`src/rtl/jtframe_multi_wait.sv`:
```
// jtframe_multi_wait: multi-channel CPU cen gate with ROM/device wait
// states and recovery of cen pulses lost to ROM waits.
//
// Ports:
//   clk, rst        system clock, synchronous active-high reset
//   cen_in          raw cen per channel
//   cen_out         gated/recovered cen per channel (combinational)
//   gate            1 = channel may run this cycle (combinational)
//   rec_en          1 = channel bus idle, recovery pulses allowed
//   dev_busy        shared-memory busy; stalls from it are not recovered
//   rom_cs, rom_ok  SDRAM ROM chip select / data valid per channel
//   flush           synchronous clear of all miss counters
//   miss            miss counter per channel, channel i at [i*CNTW +: CNTW]
//   stall_cnt       (JTFRAME_WAIT_STATS_EN only) dropped cen_in count,
//                   16 bits per channel, wraps, cleared by rst only
module jtframe_multi_wait #(
    parameter int               NCH      = 2,
    parameter int               CNTW     = 4,
    parameter int               RECGAP   = 1,
    parameter logic [NCH-1:0]   RECOVERY = {NCH{1'b1}}
) (
    input  logic                clk,
    input  logic                rst,
    input  logic [NCH-1:0]      cen_in,
    output logic [NCH-1:0]      cen_out,
    output logic [NCH-1:0]      gate,
    input  logic [NCH-1:0]      rec_en,
    input  logic [NCH-1:0]      dev_busy,
    input  logic [NCH-1:0]      rom_cs,
    input  logic [NCH-1:0]      rom_ok,
    input  logic                flush,
    output logic [NCH*CNTW-1:0] miss
`ifdef JTFRAME_WAIT_STATS_EN
    ,
    output logic [NCH*16-1:0]   stall_cnt
`endif
);

    localparam int        GW  = 3;
    localparam logic [GW-1:0] GAP = GW'(RECGAP);

    logic [NCH-1:0]  last_cs_q, last_cs_d;
    logic [NCH-1:0]  locked_q,  locked_d;
    logic [NCH-1:0]  start_q,   start_d;
    logic [CNTW-1:0] miss_q [NCH];
    logic [CNTW-1:0] miss_d [NCH];
    logic [GW-1:0]   gap_q  [NCH];
    logic [GW-1:0]   gap_d  [NCH];

    logic [NCH-1:0]  rom_bad;
    logic [NCH-1:0]  rec;
    logic [NCH-1:0]  lost;

    always_comb begin
        rom_bad   = '0;
        gate      = '0;
        rec       = '0;
        lost      = '0;
        cen_out   = '0;
        miss      = '0;
        last_cs_d = rom_cs;
        locked_d  = '0;
        start_d   = start_q;
        for (int i = 0; i < NCH; i++) begin
            miss_d[i] = miss_q[i];
            gap_d[i]  = gap_q[i];
            // A fresh chip select always costs one cycle, even if ok is high
            rom_bad[i] = rom_cs[i] & (~rom_ok[i] | ~last_cs_q[i]);
            gate[i]    = ~(rom_bad[i] | dev_busy[i] | locked_q[i]);
            rec[i]     = RECOVERY[i] & start_q[i] & (miss_q[i] != '0)
                       & ~cen_in[i] & rec_en[i] & (gap_q[i] >= GAP)
                       & ~flush;
            cen_out[i] = (cen_in[i] & gate[i]) | rec[i];
            // Device stalls are never recovered, even if ROM was also bad
            lost[i]    = cen_in[i] & ~gate[i] & ~dev_busy[i];
            locked_d[i] = rom_bad[i] | dev_busy[i];
            if (~rom_bad[i] & ~dev_busy[i])
                start_d[i] = 1'b1;
            if (cen_out[i])
                gap_d[i] = '0;
            else if (gap_q[i] < GAP)
                gap_d[i] = gap_q[i] + 1'b1;
            if (flush | ~start_q[i])
                miss_d[i] = '0;
            else if (lost[i]) begin
                if (miss_q[i] != '1)
                    miss_d[i] = miss_q[i] + 1'b1;
            end else if (rec[i])
                miss_d[i] = miss_q[i] - 1'b1;
            miss[i*CNTW +: CNTW] = miss_q[i];
        end
    end

    always_ff @(posedge clk) begin
        if (rst) begin
            last_cs_q <= '1;
            locked_q  <= '0;
            start_q   <= '0;
            for (int i = 0; i < NCH; i++) begin
                miss_q[i] <= '0;
                gap_q[i]  <= GAP;
            end
        end else begin
            last_cs_q <= last_cs_d;
            locked_q  <= locked_d;
            start_q   <= start_d;
            for (int i = 0; i < NCH; i++) begin
                miss_q[i] <= miss_d[i];
                gap_q[i]  <= gap_d[i];
            end
        end
    end

`ifdef JTFRAME_WAIT_STATS_EN
    logic [15:0] stall_q [NCH];
    logic [15:0] stall_d [NCH];

    always_comb begin
        stall_cnt = '0;
        for (int i = 0; i < NCH; i++) begin
            stall_d[i] = stall_q[i];
            if (cen_in[i] & ~gate[i])
                stall_d[i] = stall_q[i] + 16'd1;
            stall_cnt[i*16 +: 16] = stall_q[i];
        end
    end

    always_ff @(posedge clk) begin
        for (int i = 0; i < NCH; i++) begin
            if (rst)
                stall_q[i] <= '0;
            else
                stall_q[i] <= stall_d[i];
        end
    end
`endif

endmodule

```
`config.mk`:
```
export PLATFORM = asap7
export DESIGN_NAME = jtframe_multi_wait
export DESIGN_NICKNAME = d
export VERILOG_FILES = /design/src/rtl/jtframe_multi_wait.sv
export SDC_FILE = /design/constraint.sdc
export NUM_CORES = 1
export LEC_CHECK = 0
export ABC_AREA = 0
export BUFFER_PORTS_ARGS = -buffer_cell BUFx4_ASAP7_75t_R
export CAP_MARGIN = 20
export CORE_MARGIN = 1
export CORE_UTILIZATION = 43
export CORNER = TC
export CTS_BUF_LIST = BUFx8_ASAP7_75t_R
export DETAILED_ROUTE_END_ITERATION = 10
export PLACE_DENSITY = 0.66
export SLEW_MARGIN = 30
export SYNTH_ARGS = -nofsm -noshare
export SYNTH_HDL_FRONTEND = slang
export SYNTH_SLANG_ARGS = --single-unit
export TNS_END_PERCENT = 20
```
`constraint.sdc`:
```
# times in ps, capacitances in fF
create_clock -name clk -period 460 [get_ports clk]
set_input_delay 92 -clock clk [delete_from_list [all_inputs] [get_ports clk]]
set_output_delay 92 -clock clk [all_outputs]
set_load 0.5 [all_outputs]
```
==> flow_summary_export.csv, run 1 <==
group,metric,value,unit
cells_and_area,final_common_cell,"BUFx4",
timing,fin_crit,344,ps
synthesis,synth_comb_area_leader,"simple AND/OR/NAND/NOR gates",
detailed_routing,wl_m3,123,µm
detailed_routing,wl_m4,14,µm
detailed_routing,detail-route-antenna-nets,0,
worst_setup_path,slowest_stage,"DFFHQNx1",
cells_and_area,finalInstanceArea,19.7,µm²
detailed_routing,via_count,1116,
pwr,share_clk_of_total_power,35.4,%
synthesis,ys_ff_latch,20,
floorplanning,rows,21,
timing,relSlewSlack,81.1,%
worst_setup_path,required,368,ps
hold_path,min_path_cells,1,
synthesis,syn_area,15.5,µm²
cts,clk_pin_slew_worst_paths,15,ps
worst_setup_path,crit_path_end_kind,"primary output",
place,gp_congestion,0.485,
place,dp_slack,116,ps
grt,grtUsageTotal,5.20,%
floorplanning,core_area,33.7,µm²
synthesis,synth_xor_area_share,3.38,%
worst_setup_path,crit_arrival,252,ps
cells_and_area,layout.nets,163,
detailed_routing,avgViaCountPerCell,5.94,
floorplanning,dieArea,64.2,µm²
cts,clock-sinks,20,
timing,finalMaxSlewViolations,0,
detailed_routing,wl_per_cell,1.41,µm
synthesis,synth_fp_nets,135,
synthesis,synth-seq-area-share,37.5,%
cells_and_area,final_cell_mix,"BUFx4, INVx1, DFFHQNx1",
synthesis,synth_compound_area_share,20.8,%
place,io_buffer_count,24,
detailed_routing,drtPass1Iterations,3,
synthesis,synthAdderAreaFrac,2.63,%
worst_setup_path,ff2ff_path_depth,9,
place,dp_hpwl,223,µm
worst_setup_path,crit_buf_inv,1,
place,dpl_cell_area,19.1,µm²
pwr,p_leak,0.0181,µW
worst_setup_path,slowest_delay,70,ps
pwr,power.density,5470,nW/µm²
synthesis,synth_simple_gate_area_share,29.0,%
hold_path,hold_class,"flip-flop to flip-flop",
timing,fin_skew,1.45,ps
run,drv_cap,0,
detailed_routing,drc,0,
detailed_routing,m2_length,110,µm
cts,cts_setup_buffers,0,
worst_setup_path,path_class,"flip-flop to primary output",
worst_setup_path,path_cells,"AND3x1 > NAND2x1 > AND2x2 > AO21x2 > BUFx4",
pwr,p_switching,24.2,µW
worst_setup_path,crit_path_start_kind,"flip-flop",
grt,grt_first_pass_wirelength,438,µm
timing,setup_viol,0,
synthesis,yosysWarnings,1,
synthesis,synth_cells,120,
grt,grt_remaining_overflow,0,
cts,cts_tree,"done",
pwr,combinationalPowerShare,14.2,%
worst_setup_path,crit_cells,5,
cts,htree_num_levels,1,
floorplanning,die_h,8.01,µm
synthesis,syn_area_per_cell,0.130,µm²
grt,grt_max_degree,12,
timing,timing.fmax,2.91,GHz
cells_and_area,insertedDiodeCount,0,
worst_setup_path,crit_family,"simple AND/OR/NAND/NOR gates",
outcome,status,"finished clean",
timing,hold_viol,0,
floorplanning,die_w,8.01,µm
detailed_routing,drt_iter0_markers,7,
pwr,intPower,83.4,µW
cts,ctsResizeCount,0,
timing,final_critical_path_setup_slack,116,ps
pwr,swShare,22.5,%
timing,fin_tns_setup,0,ps
cells_and_area,drive_gt1_share,36.3,%
pwr,ir_drop,1.75,mV
cts,cts_hold_buf,0,
detailed_routing,drt_wl_total,265,µm
cts,numCtsBuffers,3,
timing,grt_setup_unrepaired,"no",
floorplanning,ios,25,
pwr,pwr-share-seq,50.4,%
grt,grt_pass1_vias,1059,
timing,post-route-period-util,74.7,%
cts,clock_path_buffers,2,
cts,cts-root-buf,"BUFx8",
cells_and_area,syn_to_final_growth,26.5,%
timing,tightest_slew,60.3,ps
cts,insertion_delay,45,ps
worst_setup_path,path_max_fanout,5,
floorplanning,start_util,46.1,%
synthesis,ys_types,29,
area by class of cell:
cell class | instances | area (µm²)
fill | 190 | 14.0
multi-input combinational | 77 | 8.68
sequential | 20 | 5.83
timing repair buffer | 24 | 2.45
tap | 42 | 1.22
inverter | 22 | 0.962
clock buffer | 3 | 0.525
per-layer routing:
metal / global-route usage [%] / share of wire [%] / vias up
M1: - / - / 452
M3: 9.80 / 46 / 56
M6: 0 / 0 / 0
M2: 10.9 / 42 / 587
M5: 3.16 / 6.4 / 0
M4: 1.76 / 5.3 / 21
M7: 0 / 0 / -
synth_stat cells:
| cell | count | area [µm²] |
|---|---|---|
| OA211x2 | 4 | 0.467 |
| AND2x2 | 7 | 0.612 |
| AO221x1 | 1 | 0.146 |
| NOR2x1 | 8 | 0.700 |
| AND4x2 | 1 | 0.117 |
| OR3x1 | 6 | 0.525 |
| OAI21x1 | 4 | 0.467 |
| NAND3x2 | 1 | 0.292 |
| OR4x1 | 3 | 0.306 |
| AO21x2 | 1 | 0.102 |
| OA21x2 | 4 | 0.408 |
| AO32x2 | 2 | 0.262 |
| AND4x1 | 2 | 0.204 |
| AND3x1 | 4 | 0.350 |
| DFFHQNx1 | 20 | 5.83 |
| OR2x2 | 3 | 0.262 |
| AND5x2 | 1 | 0.292 |
| INVx1 | 22 | 0.962 |
| AOI21x1 | 4 | 0.467 |
| NOR3x1 | 1 | 0.160 |
| AO21x1 | 5 | 0.437 |
| FAx1 | 2 | 0.408 |
| BUFx2 | 1 | 0.0729 |
| NAND3x1 | 1 | 0.160 |
| XNOR2x1 | 3 | 0.525 |
| NAND2x1 | 6 | 0.525 |
| AO221x2 | 1 | 0.160 |
| AO33x2 | 1 | 0.146 |
| AOI211x1 | 1 | 0.175 |
registers in the layout, indices dropped and copies added, names as in the netlist:
register and flops:
miss_q 8, gap_q 6, last_cs_q 2, locked_q 2, start_q 2
metrics by stage:
stage               cells  utilization, %  hold slack, ps  total power (µW)
floorplan             120               -            59.2              65.5
global placement      185            56.8            60.6              70.9
detailed placement    185            56.8            62.4              71.1
CTS                   188            58.4            62.7               108
global route          188            58.4            64.6               110
finish                188            58.4            62.0               108
power by group through the flow:
stage | combinational (µW) | clock (µW) | sequential, µW
floorplan | 9.90 | 0 | 55.6
CTS | 15.4 | 38.7 | 54.2
finish | 15.3 | 38.1 | 54.2
detailed placement | 15.3 | 0 | 55.7
global placement | 15.2 | 0 | 55.7
global route | 15.9 | 40.1 | 54.2
final timing paths:
path	end	slack, ps	from
setup / recovery	cen_out[1]	116	miss_q[0][6]
hold / removal	gap_q[0][2]	62	gap_q[0][2]
setup reg to reg	miss_q[0][6]	187	locked_q[1]
hold reg to reg	gap_q[0][2]	62	gap_q[0][2]
cells by family (layout without fill, tap and decap cells):
family                   count (synthesis)  count (layout)
AO/OA/AOI/OAI                           28              28
XOR/XNOR                                 3               3
adder cells (fa/ha/maj)                  2               2
buffers and inverters                   23              49
flip-flops                              20              20
AND/OR/NAND/NOR                         44              44
Power figures use the tool's default switching activity.
==> inputs of run 2 (changes only) <==
Clock period 460 ps to 323 ps, I/O delays scaled along.
==> flow_summary_export.csv, run 2 (synthesis results as in run 1) <==
group,metric,value,unit
grt,grt_remaining_overflow,0,
pwr,power.density,8220,nW/µm²
timing,post-route-period-util,97.1,%
detailed_routing,avgViaCountPerCell,5.87,
detailed_routing,drtPass1Iterations,4,
detailed_routing,wl_per_cell,1.38,µm
grt,grtUsageTotal,5.47,%
cts,cts-root-buf,"BUFx8",
floorplanning,dieArea,64.2,µm²
timing,setup_viol,0,
worst_setup_path,crit_path_start_kind,"flip-flop",
detailed_routing,m2_length,100,µm
worst_setup_path,required,258,ps
pwr,ir_drop,2.71,mV
cts,clk_pin_slew_worst_paths,15,ps
worst_setup_path,crit_family,"simple AND/OR/NAND/NOR gates",
worst_setup_path,crit_path_end_kind,"primary output",
cells_and_area,fin_cells,191,
run,drv_cap,0,
cts,htree_num_levels,1,
floorplanning,rows,21,
timing,grt_setup_unrepaired,"no",
cells_and_area,num-fill-cells,196,
detailed_routing,wl_m3,122,µm
cells_and_area,final_common_cell,"BUFx4",
detailed_routing,drt_iter0_markers,38,
detailed_routing,wl_m4,22,µm
place,io_buffer_count,24,
floorplanning,core_area,33.7,µm²
cells_and_area,finalInstanceArea,20.0,µm²
grt,grt_pass1_vias,1115,
outcome,status,"finished clean",
cells_and_area,final_cell_mix,"BUFx4, INVx1, DFFHQNx1",
hold_path,hold_class,"input pin to flip-flop",
timing,fin_crit,314,ps
place,dp.cells,186,
cts,insertion_delay,44,ps
timing,fin_tns_setup,0,ps
floorplanning,die_w,8.01,µm
cts,ctsResizeCount,0,
timing,fin_skew,1.43,ps
timing,tightest_slew,60.5,ps
worst_setup_path,slowest_stage,"DFFHQNx1",
cells_and_area,drive_gt1_share,37.6,%
floorplanning,die_h,8.01,µm
grt,grt_first_pass_wirelength,458,µm
cells_and_area,regMostFlops,"miss_q",
timing,finalMaxSlewViolations,0,
pwr,p_leak,0.0186,µW
timing,hold_viol,0,
cells_and_area,layout.nets,165,
cells_and_area,insertedDiodeCount,0,
place,dp_hpwl,223,µm
worst_setup_path,path_max_fanout,4,
floorplanning,ios,25,
place,dpl_cell_area,19.2,µm²
detailed_routing,detail-route-antenna-nets,0,
worst_setup_path,path_cells,"NAND3x1 > AND5x2 > AND2x2 > AO21x2 > BUFx4",
cells_and_area,syn_to_final_growth,28.8,%
detailed_routing,drc,0,
worst_setup_path,crit_arrival,249,ps
cts,clock_path_buffers,2,
place,gp_congestion,0.496,
detailed_routing,via_count,1121,
cts,numCtsBuffers,3,
detailed_routing,drt_wl_total,263,µm
floorplanning,start_util,46.1,%
cts,cts_tree,"done",
cells_and_area,reg_top3,"miss_q: 8 flops, gap_q: 6 flops",
timing,timing.fmax,3.19,GHz
timing,relSlewSlack,81.1,%
cells_and_area,largest_reg_flops,8,
worst_setup_path,slowest_delay,64,ps
worst_setup_path,crit_buf_inv,1,
cts,clock-sinks,20,
worst_setup_path,path_class,"flip-flop to primary output",
grt,grt_max_degree,12,
## run 2: changes by cell type in the layout (fill, tap and decap cells not counted)
cell / before / now
BUFx3: 0 / 2
BUFx8: 3 / 4
## run 2: final timing paths
kind / start / endpoint / slack (ps) / depth (start not counted)
setup / recovery: gap_q[0][4] / cen_out[1] / 9 / 5
hold / removal: rst / locked_q[1] / 45 / 2
setup reg to reg: locked_q[1] / miss_q[0][6] / 55 / 9
hold reg to reg: gap_q[0][2] / gap_q[0][2] / 61 / 1
## run 2: final cells by class
class,instances,area (µm²),area share [%]
clock buffer,4,0.700,3.50
inverter,22,0.962,4.81
multi-input combinational,77,8.68,43.3
sequential,20,5.83,29.1
tap,42,1.22,6.12
timing repair buffer,26,2.62,13.1
## run 2: timing repair
item,CTS,global route
setup buffers,0,1
hold buffers,0,0
endpoints found under the setup margin,0,1
## run 2: stage by stage
| stage | worst slack (ps) | hold WS [ps] | power (µW) | utilization, % |
|---|---|---|---|---|
| floorplan | 39.2 | 59.2 | 93.3 | - |
| CTS | 7.27 | 44.9 | 166 | 59.2 |
| global route | 0.195 | 45.5 | 169 | 59.4 |
| finish | 9.23 | 45.2 | 164 | 59.4 |
| detailed placement | 16.8 | 62.2 | 102 | 57.1 |
| global placement | 20.9 | 60.6 | 101 | 57.1 |
## run 2: report_power, final
group | internal, µW | leakage, µW | switching (µW)
sequential | 75.4 | 0.00442 | 1.68
combinational | 11.8 | 0.0133 | 10.2
clock | 41.9 | 0.000955 | 23.4
total | 129 | 0.0186 | 35.3
## run 2: routing by layer
| metal | vias to the layer above | part of all wire, % | GRT usage, % |
|---|---|---|---|
| M1 | 457 | - | - |
| M4 | 24 | 8.4 | 2.39 |
| M5 | 0 | 6.8 | 2.83 |
| M7 | - | 0 | 0 |
| M6 | 0 | 0 | 0 |
| M2 | 576 | 38 | 11.3 |
| M3 | 64 | 46 | 10.5 |
## run 2: worst register-to-register path, stage by stage, from the launching register on
cell,delay (ps)
DFFHQNx1,54
INVx1,14
OR3x1,38
NAND2x1,23
FAx1,25
INVx1,13
AND2x2,20
AO33x2,30
XNOR2x1,22
AND2x2,20
